**src/rtl/mr2mmm_pkg.sv**
```systemverilog
// mr2mmm_pkg: shared definitions for the radix-2 Montgomery multiplier
// sequencing controller.
//   MODE_*          2-bit datapath register mode encodings (2'b11 unused)
//   mr2mmm_state_t  controller FSM states
package mr2mmm_pkg;

   localparam logic [1:0] MODE_HOLD = 2'b00;
   localparam logic [1:0] MODE_LOAD = 2'b01;
   localparam logic [1:0] MODE_SHR  = 2'b10;

   typedef enum logic [3:0] {
      IDLE,
      CLR,
      LOAD,
      ADD,
      SHIFT,
      UPD,
      SWAP,
      FIN,
      DONE
   } mr2mmm_state_t;

endpackage

```
**src/rtl/mr2mmm_ctrl_if.sv**
```systemverilog
// mr2mmm_ctrl_if: handshake and datapath-control bundle of the Montgomery
// multiplier controller.
//   start                          request from the BBS top level
//   busy, valid                    status back to the BBS top level
//   R1_en, SR1_en, SR2_en, done    2-bit register modes to the datapath
//   clrR1, clrR2, clrSR1, clrSR2   synchronous datapath clears
//   step                           pass select; rising edge latches S
// master = controller side, slave = datapath / BBS side.
interface mr2mmm_ctrl_if;
   logic       start;
   logic       busy;
   logic       valid;
   logic [1:0] R1_en;
   logic [1:0] SR1_en;
   logic [1:0] SR2_en;
   logic [1:0] done;
   logic       clrR1;
   logic       clrR2;
   logic       clrSR1;
   logic       clrSR2;
   logic       step;

   modport master (
      input  start,
      output busy, valid, R1_en, SR1_en, SR2_en, done,
      output clrR1, clrR2, clrSR1, clrSR2, step
   );

   modport slave (
      output start,
      input  busy, valid, R1_en, SR1_en, SR2_en, done,
      input  clrR1, clrR2, clrSR1, clrSR2, step
   );
endinterface

```
**src/rtl/mr2mmm_ctrl_iter_counter.sv**
```systemverilog
// iter_counter: per-pass iteration counter.
//   clk, rst  clock, asynchronous active-high reset
//   clr       synchronous clear to 0
//   inc       increment by one
//   last      count equals ITERS-1 (final iteration of a pass)
// One extra bit over $clog2(ITERS) so the count can reach ITERS without
// wrapping.
module iter_counter #(
   parameter int ITERS = 8
) (
   input  logic clk,
   input  logic rst,
   input  logic clr,
   input  logic inc,
   output logic last
);
   localparam int W = $clog2(ITERS) + 1;
   localparam logic [W-1:0] LAST_VAL = W'(ITERS - 1);

   logic [W-1:0] count;

   always_ff @(posedge clk or posedge rst) begin
      if (rst)
         count <= '0;
      else if (clr)
         count <= '0;
      else if (inc)
         count <= count + 1'b1;
   end

   assign last = (count == LAST_VAL);
endmodule

```
**src/rtl/mr2mmm_ctrl.sv**
```systemverilog
// mr2mmm_ctrl: sequencing controller for the radix-2 Montgomery multiplier.
// Computes A*B*C*R^-2 mod N as two passes (S = C*B*R^-1, then A*S*R^-1),
// driving every mode, clear and step input of the datapath.
//   clk, rst  clock, asynchronous active-high reset
//   bus       mr2mmm_ctrl_if.master: start/busy/valid handshake, register
//             modes, clears and the registered pass select step
// All outputs are decoded from state or registered; start only affects
// the next-state logic.
module mr2mmm_ctrl
   import mr2mmm_pkg::*;
#(
   parameter int M     = 8,
   parameter int ITERS = M
) (
   input  logic          clk,
   input  logic          rst,
   mr2mmm_ctrl_if.master bus
);
   mr2mmm_state_t state, nstate;
   logic          step_q, step_nxt;
   logic          cnt_clr, cnt_inc, cnt_last;

   iter_counter #(.ITERS(ITERS)) u_cnt (
      .clk  (clk),
      .rst  (rst),
      .clr  (cnt_clr),
      .inc  (cnt_inc),
      .last (cnt_last)
   );

   always_ff @(posedge clk or posedge rst) begin
      if (rst) begin
         state  <= IDLE;
         step_q <= 1'b0;
      end else begin
         state  <= nstate;
         step_q <= step_nxt;
      end
   end

   assign bus.step = step_q;

   always_comb begin
      nstate     = state;
      step_nxt   = step_q;
      cnt_clr    = 1'b0;
      cnt_inc    = 1'b0;
      bus.busy   = (state != IDLE);
      bus.valid  = 1'b0;
      bus.R1_en  = MODE_HOLD;
      bus.SR1_en = MODE_HOLD;
      bus.SR2_en = MODE_HOLD;
      bus.done   = MODE_HOLD;
      bus.clrR1  = 1'b0;
      bus.clrR2  = 1'b0;
      bus.clrSR1 = 1'b0;
      bus.clrSR2 = 1'b0;
      unique case (state)
         IDLE: if (bus.start) nstate = CLR;
         CLR: begin
            bus.clrR1  = 1'b1;
            bus.clrSR1 = 1'b1;
            bus.clrSR2 = 1'b1;
            // R2 is cleared only at the start of pass 0; it is a Moore
            // decode of CLR so start never reaches an output directly.
            bus.clrR2  = ~step_q;
            cnt_clr    = 1'b1;
            nstate     = LOAD;
         end
         LOAD: begin
            bus.SR1_en = MODE_LOAD;
            nstate     = ADD;
         end
         ADD: begin
            bus.SR2_en = MODE_LOAD;
            nstate     = SHIFT;
         end
         SHIFT: begin
            bus.SR2_en = MODE_SHR;
            nstate     = UPD;
         end
         UPD: begin
            bus.R1_en  = MODE_LOAD;
            bus.SR1_en = MODE_SHR;
            cnt_inc    = 1'b1;
            if (cnt_last)
               nstate = step_q ? FIN : SWAP;
            else
               nstate = ADD;
         end
         SWAP: begin
            // R1 is untouched here, so pass-0 S is stable when step rises.
            step_nxt = 1'b1;
            nstate   = CLR;
         end
         FIN: begin
            bus.done = MODE_LOAD;
            nstate   = DONE;
         end
         DONE: begin
            bus.valid = 1'b1;
            step_nxt  = 1'b0;
            nstate    = IDLE;
         end
         default: nstate = IDLE;
      endcase
   end
endmodule

```
**src/flat_wrapper.sv**
```systemverilog
// flat-port wrapper written by rule: the top's interface ports become plain ports
module mr2mmm_ctrl_flat import mr2mmm_pkg::*;
#(
   parameter int M     = 8,
   parameter int ITERS = M
)
  (clk, rst, bus_start, bus_busy, bus_valid, bus_R1_en, bus_SR1_en, bus_SR2_en, bus_done, bus_clrR1, bus_clrR2, bus_clrSR1, bus_clrSR2, bus_step);
  mr2mmm_ctrl_if bus_i ();
  input  logic clk;
  input  logic rst;
  input wire logic [$bits(bus_i.start)-1:0] bus_start;
  output wire logic [$bits(bus_i.busy)-1:0] bus_busy;
  output wire logic [$bits(bus_i.valid)-1:0] bus_valid;
  output wire logic [$bits(bus_i.R1_en)-1:0] bus_R1_en;
  output wire logic [$bits(bus_i.SR1_en)-1:0] bus_SR1_en;
  output wire logic [$bits(bus_i.SR2_en)-1:0] bus_SR2_en;
  output wire logic [$bits(bus_i.done)-1:0] bus_done;
  output wire logic [$bits(bus_i.clrR1)-1:0] bus_clrR1;
  output wire logic [$bits(bus_i.clrR2)-1:0] bus_clrR2;
  output wire logic [$bits(bus_i.clrSR1)-1:0] bus_clrSR1;
  output wire logic [$bits(bus_i.clrSR2)-1:0] bus_clrSR2;
  output wire logic [$bits(bus_i.step)-1:0] bus_step;
  assign bus_i.start = bus_start;
  assign bus_busy = bus_i.busy;
  assign bus_valid = bus_i.valid;
  assign bus_R1_en = bus_i.R1_en;
  assign bus_SR1_en = bus_i.SR1_en;
  assign bus_SR2_en = bus_i.SR2_en;
  assign bus_done = bus_i.done;
  assign bus_clrR1 = bus_i.clrR1;
  assign bus_clrR2 = bus_i.clrR2;
  assign bus_clrSR1 = bus_i.clrSR1;
  assign bus_clrSR2 = bus_i.clrSR2;
  assign bus_step = bus_i.step;
  mr2mmm_ctrl #(.M(M), .ITERS(ITERS)) u_core (.clk(clk), .rst(rst), .bus(bus_i));
endmodule
```
**config.mk**
```make
export PLATFORM = asap7
export DESIGN_NAME = mr2mmm_ctrl_flat
export DESIGN_NICKNAME = d
export VERILOG_FILES = /design/src/rtl/mr2mmm_pkg.sv /design/src/rtl/mr2mmm_ctrl_if.sv /design/src/rtl/mr2mmm_ctrl_iter_counter.sv /design/src/rtl/mr2mmm_ctrl.sv /design/src/flat_wrapper.sv
export SDC_FILE = /design/constraint.sdc
export NUM_CORES = 1
export LEC_CHECK = 0
export ABC_AREA = 1
export BUFFER_PORTS_ARGS = -buffer_cell BUFx2_ASAP7_75t_R
export CAP_MARGIN = 40
export CORE_MARGIN = 2
export CORE_UTILIZATION = 35
export CORNER = BC
export DETAILED_ROUTE_END_ITERATION = 7
export PLACE_DENSITY_LB_ADDON = 0.3
export SLEW_MARGIN = 20
export SYNTH_ARGS = -nofsm -noshare
export SYNTH_HDL_FRONTEND = slang
export SYNTH_HIERARCHICAL = 1
export SYNTH_MINIMUM_KEEP_SIZE = 0
export SYNTH_SLANG_ARGS = --single-unit
```
**constraint.sdc**
```tcl
# times in ps, capacitances in fF
create_clock -name clk -period 355 [get_ports clk]
set_input_delay 0 -clock clk [delete_from_list [all_inputs] [get_ports clk]]
set_output_delay 0 -clock clk [all_outputs]
set_load 1 [all_outputs]
```
### After elaboration in Yosys (flattened, before gate mapping)

Cells that the tools add are included.

| operators by class | value |
|---|---|
| reductions and logical operators | 4 |
| bitwise logic cells | 1 |
| shifts and indexed selects | 0 |
| order comparisons | 0 |
| equal/unequal tests | 10 |
| add/sub/neg operators | 1 |
| mux-type cells | 15 |
| multiply operators | 0 |
| divide/modulo/power cells | 0 |

Operators with widths:

| cell | number |
|---|---|
| 4-bit case mux with 8 select lines | 1 |
| 4-bit by 3-bit == test with 1-bit output, second input constant | 5 |
| 4-bit 2-to-1 mux | 4 |
| 4-bit by 2-bit == test with 1-bit output, second input constant | 2 |
| 2-bit case mux with 2 select lines | 2 |
| 1-bit 2-to-1 mux | 7 |
| 4-bit by 1-bit adder with 4-bit output, second input constant | 1 |
| 4-bit by 1-bit == test with 1-bit output, second input constant | 1 |
| 4-bit == test, second input constant | 1 |
| 4-bit zero test | 1 |
| 2-bit nonzero test | 2 |
| 4-bit nonzero test | 1 |
| 2-bit != test, second input constant | 1 |
| 1-bit case mux with 2 select lines | 1 |
| 1-bit inverter | 1 |

| word-level totals | value |
|---|---|
| memories | 0 |
| memory bits (read-only) | 0 |
| memory bits (writable) | 0 |
| logic and storage cells | 34 |
| output and inout port bits | 15 |
| flip-flop bits (word level) | 9 |
| input port bits | 3 |
| latch bits | 0 |

### Longest topological paths before layout

Gate-level depths: netlist of the first run.

| depth | value |
|---|---|
| depth in word-level cells | 4 |
| depth in mapped cells | 7 |
| depth with buffers taken out | 7 |

### Hierarchy

Netlist of the first run, hierarchy kept.

By module, submodules not included:

| module | seq. area each (µm²) | instances | cells an instance | area an instance (µm²) |
|---|---|---|---|---|
| mr2mmm_ctrl | 1.895 | 1 | 49 | 6.124 |
| iter_counter | 1.516 | 1 | 27 | 3.645 |

### Worst setup path before layout of the first run

Ideal clock, no wire load.

| timing path | value |
|---|---|
| path kind | flip-flop to flip-flop |
| start | register u_core.state[0] |
| end | register u_core.u_cnt.count[1] |
| clock period less this slack | 172.5 ps |
| arrival | 158.0 ps |
| setup time | 14.5 ps |
| buffers on the path | 0 |
| cell stages (with the launch flop) | 8 |
| required time | 340.5 ps |
| path slack | 182.5 ps |
| path through | DFFASRHQNx1 INVx4 NAND2x2 NOR2x2 INVx3 OR2x4 AO21x1 INVx2 |

| on the way | value |
|---|---|
| longest elaborated chain between the ends | 3 |
| elaborated cells between the ends (all ways) | 6 |
| classes of those cells | 2 x eq/ne; 3 x mux; 1 x reduce/logical |

Ends and longest elaborated chain:

| what | line | source |
|---|---|---|
| start: declaration | mr2mmm_ctrl.sv:19 | `mr2mmm_state_t state, nstate;` |
| start signal: assignment | mr2mmm_ctrl.sv:36 | `state <= nstate;` |
| 4-bit by 3-bit == test with 1-bit output | mr2mmm_ctrl.sv:58 | `unique case (state)` |
| 1-bit 2-to-1 mux | mr2mmm_ctrl.sv:58 |  |
| named net u_core.cnt_inc | mr2mmm_ctrl.sv:21 | `logic cnt_clr, cnt_inc, cnt_last;` |
| 2-bit nonzero test (no line) | -- |  |
| end signal: assignment | mr2mmm_ctrl_iter_counter.sv:28 | `count <= count + 1'b1;` |
| end: declaration | mr2mmm_ctrl_iter_counter.sv:20 | `logic [W-1:0] count;` |

The timed path passes the listed nets, and every way through them passes these cells.
A chain may end at the register's enable or synchronous reset.

### Worst setup path in the final report of the first run

| timing path | value |
|---|---|
| start | register u_core.state[0] |
| end | register u_core.u_cnt.count[1] |

| on the way | value |
|---|---|
| longest elaborated chain between the ends | 3 |
| elaborated cells between the ends (all ways) | 6 |
| classes of those cells | 2 x eq/ne; 3 x mux; 1 x reduce/logical |

Ends and longest elaborated chain:

| what | line |
|---|---|
| 4-bit by 1-bit == test with 1-bit output / 4-bit by 3-bit == test with 1-bit output (equally long branches) | mr2mmm_ctrl.sv:58 |
| 1-bit 2-to-1 mux | mr2mmm_ctrl.sv:58 |
| 4-bit 2-to-1 mux / 2-bit nonzero test (equally long branches) | -- |

Parallel ways exist; a longest one is shown, timed or not.

==> results of run 1 <==
state kept, by name, indices dropped and copies added (netlist names):
name / cells
u_core/bus.step: 1
u_core/state: 4
u_core/u_cnt/count: 4
layout make-up:
class / count / share of cell area
Multi-Input combinational cell: 43 / 0.401
Sequential cell: 9 / 0.275
Timing Repair Buffer: 20 / 0.118
Tap cell: 36 / 0.0846
Inverter: 14 / 0.0599
Tie cell: 11 / 0.0388
Clock buffer: 4 / 0.0235
what timing repair did:
item	4_1_cts	5_1_grt
gates resized for setup	0	0
hold buffers	5	0
endpoints found under the hold margin	10	0
worst paths after layout:
kind	from	to	slack, ps
max in group asynchronous	rst	u_core/u_cnt/count[1]$_DFFE_PP0P_	323
worst max-delay path	u_core/state[0]$_DFFE_PP0P_	u_core/u_cnt/count[1]$_DFFE_PP0P_	175
worst min-delay path	bus_start	u_core/state[0]$_DFFE_PP0P_	1
worst min register to register	u_core/bus.step$_DFFE_PP0P_	u_core/bus.step$_DFFE_PP0P_	44
worst max register to register	u_core/state[0]$_DFFE_PP0P_	u_core/u_cnt/count[1]$_DFFE_PP0P_	175
min in group asynchronous	rst	u_core/state[1]$_DFFE_PP0P_	11
cell usage after synthesis, types with 2 or more instances:
library cell,count,area (µm²)
INVx1,9,0.394
NAND2x2,7,1.02
TIEHIx1,2,0.0875
AND2x2,2,0.175
INVx2,2,0.117
OAI21x1,2,0.233
NAND2x1,7,0.612
AO21x1,2,0.175
AOI21x1,2,0.233
AND3x1,2,0.175
INVx3,2,0.146
NOR2x2,7,1.02
BUFx2,7,0.510
NOR2x1,7,0.612
OAI22x1,2,0.292
DFFASRHQNx1,9,3.41
report_power, final:
group | leakage [µW] | switching [µW] | internal (µW) | total [µW]
sequential | 0.000974 | 19.8 | 46.7 | 66.6
combinational | 0.00526 | 82.4 | 56.5 | 139
clock | 0.000174 | 13.7 | 14.9 | 28.6
critical path, stage by stage, from the launching register on:
cell	delay, ps
DFFASRHQNx1	60
INVx4	15
NAND2x2	14
NOR2x2	19
INVx3	11
OR2x4	24
AO21x1	16
INVx2	5
through the flow:
stage / total power [µW] / utilization
6_report: 234 / 0.492
5_1_grt: 245 / 0.492
4_1_cts: 237 / 0.492
3_5_place_dp: 207 / 0.466
3_3_place_gp: 206 / 0.466
2_1_floorplan: 183 / -
per-layer routing:
| layer | up-vias | global-route usage | part of all wire |
|---|---|---|---|
| M2 | 324 | 0.0598 | 0.44 |
| M6 | 0 | 0 | 0 |
| M3 | 31 | 0.0448 | 0.45 |
| M1 | 255 | - | - |
| M4 | 12 | 0.0144 | 0.076 |
| M5 | 0 | 0.0113 | 0.029 |
| M7 | - | 0 | 0 |
cell families (layout without fill, tap and decap cells):
logic type             after synthesis  count (layout)  synth area share
AND/OR/NAND/NOR                     35              35             0.413
buffers and inverters               21              38             0.128
AO/OA/AOI/OAI                        8               8            0.0955
flip-flops                           9               9             0.349
other                                3              11            0.0134
==> flow_metrics.py, run 1 <==
metrics = {
    "placement": {
        "io_buffers": 15,
        "post-place-ws_ps": 177,
        "placed_cell_area_um2": 11.8,
        "dp_cells": 128,
        "hpwl_um": 145,
        "finalWeightedCongestion": 0.472,
    },
    "synth": {
        "async_flop_share": 1.00,
        "synth_seq_cells": 9,
        "netlist_area_um2": 9.77,
        "synth.distinct_cells": 21,
        "synth_warnings": 34,
        "syn_avg_cell_area_um2": 0.129,
        "syn_inst": 76,
        "synth_flop_cell": "DFFASRHQNx1",
        "ys_seq_area_frac": 0.349,
    },
    "global_route": {
        "gr-total-overflow": 0,
        "grt_max_degree": 8,
        "grt_pass1_wl_um": 291,
        "grt_usage": 0.0265,
        "grt_pass1_vias": 584,
    },
    "detailed_routing": {
        "wl_per_cell_um": 1.24,
        "drc": 0,
        "drt-initial-drc-count": 4,
        "firstDrtPassIters": 2,
        "ant_nets": 0,
        "vias": 622,
        "m4WireLength_um": 13,
        "m2_length_um": 74,
        "drt-total-wl_um": 170,
        "vias_per_cell": 4.54,
        "routed-wl-m3_um": 77,
    },
    "floorplan": {
        "die_y_um": 9.28,
        "die_x_um": 9.28,
        "dieArea_um2": 86.2,
        "core_um2": 25.2,
        "num_rows": 18,
        "start_util": 0.388,
        "num_io_pins": 18,
    },
    "timing": {
        "rsz0062_at_grt": "false",
        "worst_hold_slack_ps": 1.05,
        "tns_ps": 0,
        "fin_worst_skew_ps": 1.32,
        "period_needed_ps": 180,
        "drv_slew": 0,
        "hold_viol": 0,
        "fin_ws_ps": 175,
        "max-slew-margin-rel": 0.843,
        "clock.fmax_mhz": 5540,
        "tightest_slew_ps": 50.3,
        "finalSetupViolations": 0,
        "timing.final.crit_share": 0.508,
    },
    "critical_path": {
        "cp-start-kind": "flip-flop",
        "worstSetupPathType": "flip-flop to flip-flop",
        "worstPathArrival_ps": 196,
        "cp_max_fo": 7,
        "reg2regPathDepth": 7,
        "crit_path_end_kind": "flip-flop",
        "critPathRequiredTime_ps": 371,
    },
    "job": {
        "maxCapViolations": 0,
    },
    "cells_and_area": {
        "area_growth_pct": 27.0,
        "fin_area_um2": 12.4,
        "stdcell_count": 137,
        "num-fill-cells": 146,
        "layout_common_cells": "24 x BUFx2, 9 x INVx1, 9 x DFFASRHQNx1, 9 x TIEHIx1",
        "seqCellArea_um2": 3.41,
        "final_common_cell": "BUFx2",
        "multi_input_comb_area_um2": 4.97,
        "final_layout_size_suffix_gt1_frac": 0.465,
        "antennaDiodeCount": 0,
        "fin_nets": 105,
    },
    "cts": {
        "clk_pin_slew_ps": 13,
        "h-tree-depth": 1,
        "cts_buffer_depth": 2,
        "postCtsSetupBuffers": 0,
        "clk_latency_ps": 28,
        "numCtsBuffers": 3,
        "cts_tree": "built",
        "clockRootBuffer": "BUFx2",
        "cts.sinks": 9,
    },
    "power_and_ir_drop": {
        "peakVddDrop_mv": 5.62,
        "p_leak_uw": 0.00641,
        "powerDensity_nw_per_um2": 18900,
    },
    "outcome": {
        "outcome": "finished, final reports clean",
    },
    "worst_hold_path": {
        "hold_class": "input port to flip-flop",
        "hold_depth": 4,
    },
}
(Power assumes the default switching activity.)
==> run 2: changes to the inputs <==
- ABC_AREA: 1 -> 0
- clock period: 355 -> 160 ps (I/O delays scaled with it)
==> flow_metrics.py, run 2 <==
metrics = {
    "placement": {
        "finalWeightedCongestion": 0.487,
        "hpwl_um": 144,
        "dp_cells": 122,
        "post-place-ws_ps": 6.15,
        "io_buffers": 15,
        "placed_cell_area_um2": 10.9,
    },
    "cts": {
        "clk_latency_ps": 29,
        "cts_tree": "built",
        "cts.sinks": 9,
        "clockRootBuffer": "BUFx2",
        "h-tree-depth": 1,
        "numCtsBuffers": 3,
        "cts_buffer_depth": 2,
        "clk_pin_slew_ps": 13,
    },
    "critical_path": {
        "worstPathArrival_ps": 166,
        "worstSetupPathType": "flip-flop to primary output",
        "crit_path_start": "u_core/state[0]$_DFFE_PP0P_",
        "crit_path_end_kind": "primary output",
        "cp_max_fo": 3,
        "critPathRequiredTime_ps": 160,
        "rr_startpoint": "u_core/state[0]$_DFFE_PP0P_",
        "cp-start-kind": "flip-flop",
    },
    "synth": {
        "syn_avg_cell_area_um2": 0.128,
        "async_flop_share": 1.00,
        "ys_seq_area_frac": 0.387,
        "synth_flop_cell": "DFFASRHQNx1",
        "synth.top_cell.area_share": 0.387,
        "synth_most_common_cell": "DFFASRHQNx1",
        "synth.distinct_cells": 26,
        "ys_top_cells_by_area": "DFFASRHQNx1 39%, AND3x1 7.9%, BUFx2 5.8%",
        "synth_top_cell_by_area": "DFFASRHQNx1",
        "netlist_area_um2": 8.81,
        "syn_inst": 69,
        "synthTopCellsByCount": "9 x DFFASRHQNx1, 8 x AND3x1, 7 x BUFx2, 7 x INVx1",
        "synth_warnings": 34,
        "synth_seq_cells": 9,
    },
    "floorplan": {
        "core_um2": 22.6,
        "num_io_pins": 18,
        "num_rows": 17,
        "dieArea_um2": 81.3,
        "start_util": 0.390,
        "die_y_um": 9.02,
        "die_x_um": 9.02,
    },
    "timing": {
        "timing.final.crit_share": 1.04,
        "max-slew-margin-rel": 0.878,
        "drv_slew": 0,
        "worst_hold_slack_ps": 3.01,
        "clock.fmax_mhz": 6020,
        "fin_worst_skew_ps": 1.35,
        "period_needed_ps": 166,
        "finalSetupViolations": 4,
        "rsz0062_at_grt": "true",
        "fin_ws_ps": -6.07,
        "tightest_slew_ps": 39.0,
        "hold_viol": 0,
    },
    "cells_and_area": {
        "antennaDiodeCount": 0,
        "fin_area_um2": 12.9,
        "final_common_cell": "BUFx2",
        "num-fill-cells": 137,
        "final_layout_size_suffix_gt1_frac": 0.575,
        "stdcell_count": 140,
        "layout_common_cells": "20 x BUFx2, 14 x BUFx3, 9 x DFFASRHQNx1, 9 x TIEHIx1",
        "fin_nets": 110,
        "area_growth_pct": 46.5,
    },
    "power_and_ir_drop": {
        "powerDensity_nw_per_um2": 46100,
        "peakVddDrop_mv": 14.2,
        "p_leak_uw": 0.00735,
        "total_power_uw": 595,
    },
    "detailed_routing": {
        "drc": 0,
        "vias_per_cell": 4.98,
        "firstDrtPassIters": 2,
        "m2_length_um": 74,
        "drt-total-wl_um": 198,
        "m4WireLength_um": 22,
        "ant_nets": 0,
        "wl_per_cell_um": 1.41,
        "routed-wl-m3_um": 91,
        "vias": 697,
        "drt-initial-drc-count": 15,
    },
    "global_route": {
        "grt_max_degree": 8,
        "grt_pass1_wl_um": 302,
        "grt_pass1_vias": 633,
        "gr-total-overflow": 0,
        "grt_usage": 0.0310,
    },
    "worst_hold_path": {
        "hold_class": "input port to flip-flop",
        "hp-start": "bus_start",
    },
    "outcome": {
        "outcome": "complete, but fails checks",
        "violations": "negative setup slack",
    },
    "job": {
        "maxCapViolations": 0,
    },
}
run 2: cell types whose count changed after synthesis, sizes merged, moves of 3 or more:
| cell | delta |
|---|---|
| AND3 | +6 |
| AND4 | +7 |
| OA21 | +3 |
| INV | -3 |
| BUF | +4 |
| NOR2 | -11 |
| NAND2 | -13 |
run 2: critical path, stage by stage (launching register included):
cell         delay (ps)
DFFASRHQNx1          44
BUFx3                18
INVx2                 6
AND4x2               29
BUFx6f               14
AND2x4               14
BUFx6f               11
run 2: worst paths after layout:
kind | endpoint | slack [ps] | cells after the start
setup reg to reg | u_core/u_cnt/count[3]$_DFFE_PP0P_ | 4 | 6
setup / recovery | bus_clrR2 | -6 | 6
min in group asynchronous | u_core/state[1]$_DFFE_PP0P_ | 12 | 5
hold / removal | u_core/state[0]$_DFFE_PP0P_ | 3 | 3
max in group asynchronous | u_core/u_cnt/count[1]$_DFFE_PP0P_ | 129 | 6
hold reg to reg | u_core/u_cnt/count[3]$_DFFE_PP0P_ | 56 | 2
run 2: metrics by stage:
step | utilization | setup TNS (ps)
floorplan | - | 0
global placement | 0.482 | 0
detailed placement | 0.482 | 0
CTS | 0.546 | -14.7
global route | 0.572 | -49.7
finish | 0.572 | -21.6
run 2: timing repair:
item,4_1_cts,5_1_grt
hold endpoints to repair,10,0
pin swaps,0,2
setup buffers,4,5
hold buffers,5,0
endpoints found under the setup margin,4,8
resized for setup,10,2
run 2: area by class of cell:
class | instances | area (µm²) | share of cell area
Tie cell | 11 | 0.481 | 0.0373
Inverter | 11 | 0.539 | 0.0418
Multi-Input combinational cell | 35 | 3.95 | 0.306
Clock buffer | 4 | 0.292 | 0.0226
Tap cell | 34 | 0.991 | 0.0768
Timing Repair Buffer | 36 | 3.24 | 0.251
Sequential cell | 9 | 3.41 | 0.264
run 2: kinds of logic after synthesis:
logic type,Yosys count,share of synthesized area
AO/OA/AOI/OAI,8,0.116
XOR/XNOR,1,0.0182
buffers and inverters,22,0.175
flip-flops,9,0.387
other,3,0.0149
AND/OR/NAND/NOR,26,0.288
run 2: power breakdown:
part           switching, µW  internal (µW)
clock                   29.5           33.0
combinational            166            238
sequential              25.7            103
run 2: metal layers:
metal	up-vias	GRT usage	share of wire
M7	-	0	0
M6	0	0	0
M5	0	0.0130	0.045
M4	13	0.0246	0.11
M3	43	0.0550	0.46
M2	358	0.0608	0.37
M1	283	-	-
